**src/rtl/pc_fetch_unit.sv**
```systemverilog
`default_nettype none
// ============================================================================
//  Module      : pc_fetch_unit
//  Description : Fetch / next-PC stage of a single-cycle MIPS core.
//                Holds the PC, drives the instruction-memory word address and
//                splits the fetched word into decoder fields. Resolves the next
//                PC from the decoder's branch/jump outputs, runs the syscall
//                halt/resume FSM and keeps run statistics.
//  Ports       : clk, rst_n (sync, active low), go (resume pulse)
//                instr (IMEM read data), Beq/Bne/BLTZ, JMP/JAL/JR, syscall,
//                alu_zero, rs_data, v0_data
//                pc, pc_plus4, imem_addr, OpCode/funct/rs/rt/rd/shamt/imm16,
//                halted, cycle_cnt, jump_cnt, br_taken_cnt
//  Revision    : 1.0 - initial release
// ============================================================================
module pc_fetch_unit #(
    parameter logic [31:0] RESET_PC  = 32'h0000_0000,
    parameter int          IMEM_AW   = 10,
    parameter int          CNT_W     = 32,
    parameter logic [31:0] HALT_CODE = 32'd10
) (
    input  logic               clk,
    input  logic               rst_n,
    input  logic               go,
    input  logic [31:0]        instr,
    input  logic               Beq,
    input  logic               Bne,
    input  logic               BLTZ,
    input  logic               JMP,
    input  logic               JAL,
    input  logic               JR,
    input  logic               syscall,
    input  logic               alu_zero,
    input  logic [31:0]        rs_data,
    input  logic [31:0]        v0_data,
    output logic [31:0]        pc,
    output logic [31:0]        pc_plus4,
    output logic [IMEM_AW-1:0] imem_addr,
    output logic [5:0]         OpCode,
    output logic [5:0]         funct,
    output logic [4:0]         rs,
    output logic [4:0]         rt,
    output logic [4:0]         rd,
    output logic [4:0]         shamt,
    output logic [15:0]        imm16,
    output logic               halted,
    output logic [CNT_W-1:0]   cycle_cnt,
    output logic [CNT_W-1:0]   jump_cnt,
    output logic [CNT_W-1:0]   br_taken_cnt
);

    typedef enum logic [0:0] {
        ST_RUN  = 1'b0,
        ST_HALT = 1'b1
    } state_t;

    state_t             state_q,        state_d;
    logic [31:0]        pc_q,           pc_d;
    logic               halted_q,       halted_d;
    logic [CNT_W-1:0]   cycle_cnt_q,    cycle_cnt_d;
    logic [CNT_W-1:0]   jump_cnt_q,     jump_cnt_d;
    logic [CNT_W-1:0]   br_taken_cnt_q, br_taken_cnt_d;

    logic [31:0]        w_pc_plus4;
    logic [31:0]        w_br_off;
    logic [31:0]        w_br_tgt;
    logic [31:0]        w_j_tgt;
    logic               w_is_jump;
    logic               w_br_taken;
    logic               w_halt_req;

    // ------------------------------------------------------------------------
    // Target and condition resolution
    // ------------------------------------------------------------------------
    always_comb begin
        w_pc_plus4 = pc_q + 32'd4;
        w_br_off   = {{14{instr[15]}}, instr[15:0], 2'b00};
        w_br_tgt   = w_pc_plus4 + w_br_off;
        w_j_tgt    = {w_pc_plus4[31:28], instr[25:0], 2'b00};
        w_is_jump  = JMP | JAL | JR;
        w_br_taken = (Beq & alu_zero) | (Bne & ~alu_zero) | (BLTZ & rs_data[31]);
        w_halt_req = syscall && (v0_data == HALT_CODE);
    end

    // ------------------------------------------------------------------------
    // Next-state: FSM, PC and statistics
    // ------------------------------------------------------------------------
    always_comb begin
        state_d        = state_q;
        pc_d           = pc_q;
        halted_d       = halted_q;
        cycle_cnt_d    = cycle_cnt_q;
        jump_cnt_d     = jump_cnt_q;
        br_taken_cnt_d = br_taken_cnt_q;

        case (state_q)
            ST_RUN: begin
                // Every RUN cycle counts, the halting syscall cycle included.
                cycle_cnt_d = cycle_cnt_q + CNT_W'(1);
                if (w_halt_req) begin
                    // PC stays on the syscall so resume can step past it.
                    state_d  = ST_HALT;
                    halted_d = 1'b1;
                end else begin
                    if (JR) begin
                        pc_d = rs_data;
                    end else if (JMP | JAL) begin
                        pc_d = w_j_tgt;
                    end else if (w_br_taken) begin
                        pc_d = w_br_tgt;
                    end else begin
                        pc_d = w_pc_plus4;
                    end
                    // A jump overrides any branch flag raised alongside it.
                    if (w_is_jump) begin
                        jump_cnt_d = jump_cnt_q + CNT_W'(1);
                    end else if (w_br_taken) begin
                        br_taken_cnt_d = br_taken_cnt_q + CNT_W'(1);
                    end
                end
            end
            ST_HALT: begin
                if (go) begin
                    state_d  = ST_RUN;
                    halted_d = 1'b0;
                    pc_d     = w_pc_plus4;
                end
            end
            default: begin
                state_d  = ST_RUN;
                halted_d = 1'b0;
            end
        endcase
    end

    // ------------------------------------------------------------------------
    // State registers
    // ------------------------------------------------------------------------
    always_ff @(posedge clk) begin
        if (!rst_n) begin
            state_q        <= ST_RUN;
            pc_q           <= RESET_PC;
            halted_q       <= 1'b0;
            cycle_cnt_q    <= '0;
            jump_cnt_q     <= '0;
            br_taken_cnt_q <= '0;
        end else begin
            state_q        <= state_d;
            pc_q           <= pc_d;
            halted_q       <= halted_d;
            cycle_cnt_q    <= cycle_cnt_d;
            jump_cnt_q     <= jump_cnt_d;
            br_taken_cnt_q <= br_taken_cnt_d;
        end
    end

    // ------------------------------------------------------------------------
    // Outputs
    // ------------------------------------------------------------------------
    assign pc           = pc_q;
    assign pc_plus4     = w_pc_plus4;
    assign imem_addr    = pc_q[IMEM_AW+1:2];
    assign OpCode       = instr[31:26];
    assign rs           = instr[25:21];
    assign rt           = instr[20:16];
    assign rd           = instr[15:11];
    assign shamt        = instr[10:6];
    assign funct        = instr[5:0];
    assign imm16        = instr[15:0];
    assign halted       = halted_q;
    assign cycle_cnt    = cycle_cnt_q;
    assign jump_cnt     = jump_cnt_q;
    assign br_taken_cnt = br_taken_cnt_q;

endmodule
`default_nettype wire

```
**config.mk**
```make
export PLATFORM = asap7
export DESIGN_NAME = pc_fetch_unit
export DESIGN_NICKNAME = d
export VERILOG_FILES = /design/src/rtl/pc_fetch_unit.sv
export SDC_FILE = /design/constraint.sdc
export NUM_CORES = 1
export LEC_CHECK = 0
export BUFFER_PORTS_ARGS = -buffer_cell BUFx3_ASAP7_75t_R
export CORE_AREA = 1 1 17.9 18.1
export CORNER = WC
export DETAILED_ROUTE_END_ITERATION = 16
export DIE_AREA = 0 0 18.9 19.1
export GPL_ROUTABILITY_DRIVEN = 0
export PLACE_DENSITY = 0.85
export REMOVE_ABC_BUFFERS = 1
export SLEW_MARGIN = 10
export SYNTH_ARGS = -nofsm -noshare
export SYNTH_HDL_FRONTEND = slang
export SYNTH_SLANG_ARGS = --single-unit
```
**constraint.sdc**
```tcl
# times in ps, capacitances in fF
create_clock -name clk -period 1000 [get_ports clk]
set_clock_uncertainty 10 [all_clocks]
set_input_delay 50 -clock clk [delete_from_list [all_inputs] [get_ports clk]]
set_output_delay 50 -clock clk [all_outputs]
set_load 0.5 [all_outputs]
```
Word level (Yosys, flattened, before mapping)
Index checks and enable logic that the tools add are counted.

word-level totals
  register bits after elaboration = 130
  input bits = 107
  word-level logic and storage cells = 43

cells by class
  add/subtract/negate cells = 5
  eq/ne operators = 4
  mux-type cells = 12
  bitwise logic cells = 11
  reduce and logical (&&, ||, !) cells = 5

operator list
  cell                   number
  $mux 32                5
  $add 32x1->32 const B  3
  $pmux 32 s2            1
  $add 32x3->32 const B  1
  $add 32x32->32         1
  $eq 32x4->1 const B    1
  $ne 2x2->1 const B     3
  $mux 1                 4
  $not 1->1              4
  $or 1x1->1             4
  $pmux 1 s2             2
  $reduce_and 2->1       2
  $reduce_and 4->1       1
  $and 1x1->1            3
  $reduce_and 3->1       1
  $logic_and 1x1->1      1

Depth between registers and ports, before layout
Gate-level depths: netlist of the first run.

  word-level depth = 9
  gate-level depth with buffers = 18
  gate-level depth less buffers = 16

Worst setup path after synthesis of the first run
Ideal clock, no wire load.

  path type = flip-flop to flip-flop
  start point = register pc_q[6] (netlist: pc[6])
  end point = register pc_q[24] (netlist: pc[24])
  library setup time = 8.2 ps
  arrival = 861.8 ps
  slack = 119.9 ps
  stages on the path, launching flop included = 17
  path through = DFFHQNx1 BUFx3 OR5x1 BUFx3 OR3x1 BUFx3 OR4x1 AO22x2 OA221x2 OR5x1 AO33x2 AO21x2 XNOR2x1 AO21x1 AO221x1 OA211x2 BUFx3

between the ends
  cells in the longest elaborated chain, start to end = 7
  elaborated cells on any way between the ends = 8

RTL lines
  element                 RTL line  text
  start, declared         58        logic [31:0] pc_q, pc_d;
  start signal, assigned  149       pc_q <= pc_d;
  $add 32x3->32 (*)       76        w_pc_plus4 = pc_q + 32'd4;
  $add 32x32->32          78        w_br_tgt = w_pc_plus4 + w_br_off;
  $mux 32                 109       end else if (w_br_taken) begin
  $mux 32                 107       end else if (JMP | JAL) begin
  $mux 32                 105       if (JR) begin
  $mux 32                 100       if (w_halt_req) begin
  $pmux 32 s2 (*)         96        case (state_q)

Mark *: on every way between the ends. The rest lies on a longest branch, timed or not. The select of a mux whose other input is x is not followed.
A chain may end at the register's enable or synchronous reset.

Final worst setup path of the first run
  start point = register pc_q[2] (netlist: pc[2])
  end point = register pc_q[31] (netlist: pc[31])

Same word-level chain as after synthesis.

==> results.yml, run 1 <==
floorplanning:
  die_y_um: 19.10
  start_util_pct: 53.71
  fp.dieArea_um2: 361.0
  io_pins: 326
  row_count: 63
  die_w_um: 18.90
  core-area_um2: 286.6
sta:
  drv_slew: 0
  worstMarginPinSlew_ps: 236.8
  setup_viol: 0
  hold_viol: 0
  period_share_pct: 92.75
  slew-limit-headroom_pct: 26.01
  rsz0062_at_grt: "no"
  fin_crit_ps: 927.5
  max_clock_freq_mhz: 1078
detailed_routing:
  wl_per_cell_um: 2.357
  vias: 13350
  post-route-drc-count: 0
  vias_per_cell: 7.798
  drt_iter0_drc: 363
  wl_m4_um: 618
  firstDrtPassIters: 4
  drt_wl_total_um: 4035
  postRouteAntennaNets: 0
  dr_wl_m3_um: 1871
  wl_m2_um: 1375
synthesis:
  ys_seq_area_share_pct: 24.63
  yosys.area.top_type_share_pct: 24.63
  dominantRegCellSynth: "DFFHQNx1"
  yosys.area.top_type: "DFFHQNx1"
  yosys_warnings: 1
  ys_top_cells_by_area: "DFFHQNx1 25%, XNOR2x2 7.7%, BUFx2 6.5%, NAND2x1 6.0%, AND3x1 5.8%"
  yosysMostFrequentCell: "INVx1"
  ys_types: 43
  netlist_instances: 1349
  avgSynthCellArea_um2: 0.1141
  synthesis.area_um2: 153.9
  async_reset_ff_share_pct: 0
  synth_seq_cells: 130
  ys_top_cells_by_count: "176 x INVx1, 137 x BUFx2, 130 x DFFHQNx1"
setup_path:
  slowest_stage: "DFFHQNx1"
  cp.arrival_ps: 1033
  slowest_delay_ps: 120
  critPathCaptureType: "flip-flop"
  critPathLaunchType: "flip-flop"
  path_class: "reg2reg"
  cp.required_ps: 1105
  crit_family: "compound AO/OA/AOI/OAI gates"
  worstPathCellList: "XOR2x2 > INVx1 > FAx1 > FAx1 > INVx1 > NAND2x1 > AO32x1 > AO22x1 > AO21x1 > AO211x2 > AOI211x1 > OA21x2 > OR4x1 > AO21x1 > AO221x1 > AO22x1"
  crit_buf_inv: 2
  crit_fanout: 8
pwr:
  combPwrFrac_pct: 25.6
  ir_worst_vdd_mv: 1.239
  sw_frac_of_total_pct: 30.25
  powerDensity_mw_per_mm2: 1991
  clkPwrFrac_pct: 39.5
  internal_power_w: 0.0002544
  p_leak_nw: 2521
  p_seq_share_pct: 34.9
  switchingPower_w: 0.0001114
place:
  portBuffers: 313
  dp_hpwl_um: 3090
  dp_cells: 1662
clocking:
  clk_pin_slew_ps: 26
  cts_setup_buffers: 0
  cts_tree: "built"
  numCtsBuffers: 17
  cts_sinks: 130
  htreeDepth: 4
  insertion_delay_ps: 126
  root_buffer: "BUFx4"
  clk_path_buf_depth: 2
global_routing:
  grt_pass1_vias: 12260
  grt_max_degree: 93
  grt_pass1_wl_um: 6142
  grt_overflow: 0
  grt_usage_pct: 13.20
run_status:
  status: "complete, no violations"
final_layout:
  areaGrowthSynthToFinish_pct: 20.21
  layoutNonFillerInstCount: 1712
  fillerInstances: 1394
  antenna_cells: 0
  nets: 1682
  drive_gt1_share_pct: 44.89
  final_util_pct: 64.57
run:
  drv_cap: 0
worst_hold_path:
  hp-class: "in2reg"
==> worst register-to-register path: stages, from the launching register on <==
cell	delay (ps)
DFFHQNx1	120
XOR2x2	68
INVx1	25
FAx1	50
FAx1	81
INVx1	41
NAND2x1	22
AO32x1	44
AO22x1	58
AO21x1	58
AO211x2	59
AOI211x1	44
OA21x2	53
OR4x1	67
AO21x1	36
AO221x1	41
AO22x1	40
==> stage by stage <==
step                      worst slack, ps  cell area [um^2]  hold WS (ps)  TNS, ps  power [W]
after floorplan                    -56.75             143.4         42.86   -85.69  0.0001928
after global placement              104.0             175.8         82.94        0  0.0002244
after detailed placement            95.09             175.8         82.44        0  0.0002250
after CTS                           81.87             184.7        0.8755        0  0.0003681
after global routing                52.87             185.0         2.996        0  0.0003770
final                               72.53             185.0         8.499        0  0.0003683
==> logic make-up (layout without fill, tap and decap cells) <==
kind of cell	after synthesis	after routing	synth area share [%]
flip-flops	130	130	24.63
buffers and inverters	319	556	11.83
adder cells (fa/ha/maj)	7	7	0.6915
AND/OR/NAND/NOR	510	510	30.89
XOR/XNOR	84	84	8.781
AO/OA/AOI/OAI	299	299	23.18
==> layer usage <==
| layer | GRT usage (%) | share of wire [%] |
|---|---|---|
| M2 | 29.31 | 34 |
| M3 | 26.16 | 46 |
| M4 | 5.268 | 15 |
| M5 | 3.615 | 4.1 |
| M6 | 0.1036 | 0.025 |
| M7 | 0 | 0 |
==> registers in the layout, summed over array words and instances, names as in the netlist <==
signal	cells
br_taken_cnt	32
halted	1
pc	32
state_q	1
jump_cnt	32
cycle_cnt	32
==> power by group through the flow <==
stage / Sequential, W / Combinational, W / Clock [W]
after global routing: 0.000129 / 0.0000977 / 0.000150
after floorplan: 0.000133 / 0.0000603 / 0
final: 0.000129 / 0.0000943 / 0.000145
after global placement: 0.000133 / 0.0000918 / 0
after CTS: 0.000129 / 0.0000933 / 0.000146
after detailed placement: 0.000133 / 0.0000923 / 0
==> cells in the final DEF (no fill, tap or decap), types with 3 or more instances in the layout <==
master	n
OR4x1	49
OAI21x1	28
XNOR2x1	3
OA22x2	8
AO211x2	6
XNOR2x2	74
AND3x1	102
CKINVDCx8	3
NOR3x1	8
AND5x1	5
AO31x2	7
AND2x2	67
MAJx2	5
AND4x1	16
OA21x2	80
AO32x1	13
OR2x2	43
NAND2x1	105
CKINVDCx6p67	5
AOI22x1	5
INVx1	176
AOI211x1	7
NOR2x1	19
AO22x1	7
XOR2x2	7
AO21x1	67
BUFx2	34
OA211x2	26
AO221x1	23
BUFx10	16
AOI21x1	9
DFFHQNx1	129
OR3x1	68
AOI221x1	4
OR5x1	18
BUFx3	312
NAND3x1	10
==> path summary, 6_finish.rpt <==
path                                           startpoint                         to  slack (ps)  depth (start not counted)
worst max-delay path                   pc[2]$_SDFFE_PN0P_        pc[31]$_SDFFE_PN0P_          73                         16
worst min-delay path                          rs_data[20]        pc[20]$_SDFFE_PN0P_           8                          4
worst max register to register         pc[2]$_SDFFE_PN0P_        pc[31]$_SDFFE_PN0P_          73                         16
worst min register to register  jump_cnt[30]$_SDFFE_PN0P_  jump_cnt[30]$_SDFFE_PN0P_          85                          1
==> timing repair <==
action,4_1_cts,5_1_grt
hold endpoints to repair,20,4
hold buffers,14,4
resized for setup,0,0
==> final cells by class <==
cell class                 count  area (um^2)  area share, %
sequential                   130        37.92          20.49
clock buffer                  19        4.243          2.293
tap                          126        3.674          1.986
clock inverter                13        3.703          2.001
inverter                     176        7.698          4.160
multi-input combinational    900        97.80          52.86
timing repair buffer         348        29.99          16.21
(Power assumes the default switching activity.)
==> run 2: changes to the inputs <==
==> constraint.sdc (replaced) <==
# times in ps, capacitances in fF
create_clock -name clk -period 1000 [get_ports clk]
set_clock_uncertainty 10 [all_clocks]
set_input_delay 150 -clock clk [delete_from_list [all_inputs] [get_ports clk]]
set_output_delay 150 -clock clk [all_outputs]
set_load 0.5 [all_outputs]
==> results.yml, run 2 (synthesized netlist as in run 1, its figures left out) <==
floorplanning:
  die_w_um: 18.90
  fp.dieArea_um2: 361.0
  core-area_um2: 286.6
  start_util_pct: 53.71
  row_count: 63
  io_pins: 326
  die_y_um: 19.10
sta:
  fin_crit_ps: 943.7
  drv_slew: 0
  rsz0062_at_grt: "no"
  setup_viol: 0
  max_clock_freq_mhz: 1060
  final.setup.worst_slack_ps: 56.26
  period_share_pct: 94.37
  slew-limit-headroom_pct: 21.36
  hold_ws_ps: 69.13
  setup-tns-final_ps: 0
  hold_viol: 0
  worstMarginPinSlew_ps: 251.7
setup_path:
  crit_family: "simple AND/OR/NAND/NOR gates"
  r2r_cells: 13
  critPathLaunchType: "flip-flop"
  slowest_delay_ps: 119
  cp.arrival_ps: 1037
  worstReg2RegEnd: "pc[22]$_SDFFE_PN0P_"
  crit_fanout: 17
  cp.required_ps: 1093
  r2r_start: "pc[3]$_SDFFE_PN0P_"
  ff2ff_setup_slack_ps: 56
  worstPathCellList: "OR5x1 > BUFx2 > NOR3x1 > XNOR2x2 > XNOR2x2 > OR3x1 > AO221x1 > NAND3x1 > AO21x1 > AND2x2 > XNOR2x2 > AND5x1 > OA31x2"
  path_class: "reg2reg"
  slowest_stage: "DFFHQNx1"
  critPathCaptureType: "flip-flop"
  crit_buf_inv: 1
  crit_top_cell: "XNOR2x2"
global_routing:
  m2_usage_pct: 29.98
  grt_overflow: 0
  grt_pass1_vias: 12353
  top_usage_layer: "M2"
  grt_use_m3_pct: 27.00
  grt_usage_pct: 13.40
  grt_pass1_wl_um: 6236
  grt_max_degree: 66
  grt.m4_usage_pct: 4.246
detailed_routing:
  postRouteAntennaNets: 0
  drt_wl_total_um: 4095
  dr_wl_m3_um: 1915
  vias_per_cell: 7.959
  wl_m4_um: 605
  wl_m2_um: 1375
  vias: 13498
  wl_per_cell_um: 2.415
  post-route-drc-count: 0
  drt_iter0_drc: 432
  firstDrtPassIters: 4
run:
  drv_cap: 0
worst_hold_path:
  min_path_cells: 3
  min_to: "pc[1]$_SDFFE_PN0P_"
  hp-start: "rs_data[1]"
  hp-class: "in2reg"
final_layout:
  nets: 1666
  final_cell_mix: "313 x BUFx3, 176 x INVx1, 129 x DFFHQNx1"
  final_util_pct: 64.11
  areaGrowthSynthToFinish_pct: 19.37
  antenna_cells: 0
  drive_gt1_share_pct: 44.33
  final_common_cell: "BUFx3"
  fillerInstances: 1472
place:
  dp_hpwl_um: 3125
  place_ws_ps: 56.28
  portBuffers: 313
clocking:
  numCtsBuffers: 17
  postCtsHoldBufs: 0
  insertion_delay_ps: 129
  clk_pin_slew_ps: 27
  root_buffer: "BUFx4"
  htreeDepth: 4
  cts_setup_buffers: 0
  cts_tree: "built"
  cts_sinks: 130
  post_cts_resized: 0
  clk_path_buf_depth: 2
pwr:
  finalPower_w: 0.0003669
  powerDensity_mw_per_mm2: 1997
  p_leak_nw: 2505
  ir_worst_vdd_mv: 1.036
run_status:
  status: "complete, no violations"
run 2: routing by layer:
layer / share of wire (%) / up-vias
M4: 15 / 255
M5: 4.6 / 10
M6: 0.20 / 0
M1: - / 4997
M2: 34 / 6998
M7: 0 / -
M3: 47 / 1238
run 2: stage by stage:
stage / std cells / area [um^2]
CTS: 1696 / 183.7
global route: 1696 / 183.7
floorplan: 1206 / 143.4
finish: 1696 / 183.7
global placement: 1664 / 175.9
detailed placement: 1664 / 175.9
run 2: worst max path at each step:
stage                            start                             to  cells after the start
global placement              alu_zero  br_taken_cnt[31]$_SDFFE_PN0P_                     13
finish              pc[3]$_SDFFE_PN0P_            pc[22]$_SDFFE_PN0P_                     13
global route        pc[2]$_SDFFE_PN0P_            pc[31]$_SDFFE_PN0P_                     15
detailed placement            alu_zero  br_taken_cnt[31]$_SDFFE_PN0P_                     13
floorplan           state_q$_SDFF_PN0_     cycle_cnt[31]$_SDFFE_PN0N_                     12
CTS                 pc[3]$_SDFFE_PN0P_            pc[22]$_SDFFE_PN0P_                     13
run 2: worst reg2reg max path: cells and delay by family, from the launching register on:
kind | cells | stage delay (ps)
AND/OR/NAND/NOR | 6 | 381
XOR/XNOR | 3 | 207
AO/OA/AOI/OAI | 3 | 138
flip-flops | 1 | 119
buffers and inverters | 1 | 67
run 2: final cells by class:
type	count	area [um^2]	area share [%]
clock buffer	19	4.243	2.309
tap	126	3.674	2.000
inverter	176	7.698	4.190
timing repair buffer	332	28.80	15.67
multi-input combinational	900	97.80	53.23
clock inverter	13	3.601	1.960
sequential	130	37.92	20.64
run 2: where the power goes:
group	internal [W]	leakage [nW]	total (W)	switching [W]
registers	0.000124	339	0.000128	0.00000383
logic	0.0000492	2050	0.0000937	0.0000424
clock network	0.0000798	120	0.000145	0.0000648
==> run 3: changes to the inputs <==
==> config.mk (replaced) <==
export PLATFORM = asap7
export DESIGN_NAME = pc_fetch_unit
export DESIGN_NICKNAME = d
export VERILOG_FILES = /design/src/rtl/pc_fetch_unit.sv
export SDC_FILE = /design/constraint.sdc
export NUM_CORES = 1
export LEC_CHECK = 0
export BUFFER_PORTS_ARGS = -buffer_cell BUFx3_ASAP7_75t_R
export CORE_AREA = 1 1 20.8 21
export CORNER = WC
export DETAILED_ROUTE_END_ITERATION = 16
export DIE_AREA = 0 0 21.8 22
export GPL_ROUTABILITY_DRIVEN = 0
export REMOVE_ABC_BUFFERS = 1
export SYNTH_ARGS = -nofsm -noshare
export SYNTH_HDL_FRONTEND = slang
export SYNTH_SLANG_ARGS = --single-unit
==> results.yml, run 3 (synthesized netlist as in run 1, its figures left out) <==
run_status:
  status: "complete, no violations"
clocking:
  numCtsBuffers: 17
  root_buffer: "BUFx4"
  htreeDepth: 4
  clk_pin_slew_ps: 24
  insertion_delay_ps: 126
  cts_sinks: 130
  clk_path_buf_depth: 2
  cts_setup_buffers: 0
  postCtsHoldBufs: 0
  post_cts_resized: 0
  cts_tree: "built"
pwr:
  p_leak_nw: 2501
  ir_worst_vdd_mv: 1.022
  powerDensity_mw_per_mm2: 1982
final_layout:
  areaGrowthSynthToFinish_pct: 18.56
  multi_input_area_um2: 97.80
  final_common_cell: "BUFx3"
  nets: 1667
  drive_gt1_share_pct: 44.37
  fillerInstances: 2072
  seq_area_um2: 37.92
  final_cell_mix: "312 x BUFx3, 176 x INVx1, 129 x DFFHQNx1"
  layoutNonFillerInstCount: 1717
  antenna_cells: 0
floorplanning:
  start_util_pct: 39.51
  io_pins: 326
  die_w_um: 21.80
  die_y_um: 22
  row_count: 73
  fp.dieArea_um2: 479.6
  core-area_um2: 389.5
sta:
  drv_slew: 0
  hold_viol: 0
  setup_viol: 0
  setup-tns-final_ps: 0
  rsz0062_at_grt: "no"
  max_clock_freq_mhz: 1068
  fin_crit_ps: 935.9
  slew-limit-headroom_pct: 18.64
  period_share_pct: 93.59
  hold_ws_ps: 69.97
  worstMarginPinSlew_ps: 260.4
global_routing:
  grt_overflow: 0
  grt_max_degree: 90
  grt_pass1_wl_um: 6605
  grt_pass1_vias: 11898
  grt_usage_pct: 10.94
setup_path:
  path_class: "reg2reg"
  worstReg2RegEnd: "pc[31]$_SDFFE_PN0P_"
  r2r_cells: 13
  r2r_start: "pc[3]$_SDFFE_PN0P_"
  crit_end: "pc[31]$_SDFFE_PN0P_"
  critPathCaptureType: "flip-flop"
  cp.arrival_ps: 1043
  cp.required_ps: 1107
  ff2ff_setup_slack_ps: 64
  cp-startpoint: "pc[3]$_SDFFE_PN0P_"
  critPathLaunchType: "flip-flop"
  crit_fanout: 13
detailed_routing:
  postRouteAntennaNets: 0
  wl_per_cell_um: 2.610
  drt_wl_total_um: 4482
  drt_iter0_drc: 279
  vias: 13234
  firstDrtPassIters: 4
  vias_per_cell: 7.708
  wl_m2_um: 1770
  wl_m4_um: 474
  dr_wl_m3_um: 2077
  post-route-drc-count: 0
worst_hold_path:
  hp-start: "rs_data[0]"
  hp-class: "in2reg"
run:
  drv_cap: 0
place:
  portBuffers: 313
  dp_cells: 1685
  dp_hpwl_um: 3424
==> run 3: cell count changes in the layout (fill, tap and decap cells not counted), sizes merged <==
| cell | before | now |
|---|---|---|
| BUF | 351 | 358 |
| CKINVDC | 10 | 1 |
| INV | 179 | 182 |
==> run 3: layer usage <==
layer | share of wire [%] | up-vias | global-route usage, %
M5 | 3.5 | 6 | 2.576
M2 | 39 | 7091 | 25.89
M7 | 0 | - | 0
M4 | 11 | 202 | 3.648
M6 | 0.022 | 0 | 0.07748
M1 | - | 5002 | -
M3 | 46 | 933 | 21.17
==> run 3: where the power goes <==
group / internal (W) / total, W / leakage (nW) / switching (W)
clock network: 0.0000849 / 0.000139 / 115 / 0.0000536
logic: 0.0000493 / 0.0000945 / 2050 / 0.0000432
registers: 0.000125 / 0.000129 / 339 / 0.00000375
total: 0.000259 / 0.000362 / 2500 / 0.000101
==> run 3: stage by stage <==
stage               utilization [%]  area [um^2]  setup WS [ps]  power (W)
floorplan                         -        143.4         -56.75  0.0001928
global placement              45.33        176.6          61.50  0.0002264
detailed placement            45.33        176.6          55.40  0.0002266
CTS                           46.84        182.5          73.25  0.0003631
global route                  46.84        182.5          43.11  0.0003717
finish                        46.84        182.5          64.09  0.0003617
==> run 3: worst max-delay path: stages, from the launching register on <==
cell and delay [ps]:
DFFHQNx1 117, OR5x1 112, OR3x1 112, OR3x1 102, XNOR2x2 78, INVx1 42
AND2x2 45, AOI22x1 27, AOI211x1 37, OA21x2 52, OR4x1 67, AO21x1 36
AO221x1 42, AO22x1 40
==> run 3: how the worst min path moves through the flow <==
stage	end	slack, ps	cells past startpoint
floorplan	jump_cnt[30]$_SDFFE_PN0P_	78	1
global placement	jump_cnt[30]$_SDFFE_PN0P_	85	1
detailed placement	jump_cnt[30]$_SDFFE_PN0P_	83	1
CTS	pc[0]$_SDFFE_PN0P_	65	3
global route	pc[1]$_SDFFE_PN0P_	62	3
finish	pc[0]$_SDFFE_PN0P_	70	3
==> run 3: layout make-up <==
| cell class | instances | share of cell area (%) |
|---|---|---|
| multi-input cells | 900 | 53.60 |
| repair buffers | 333 | 15.84 |
| flip-flops and latches | 130 | 20.78 |
| clock inverters | 7 | 0.4794 |
| well taps | 146 | 2.333 |
| inverters | 176 | 4.219 |
| clock buffers | 25 | 2.756 |
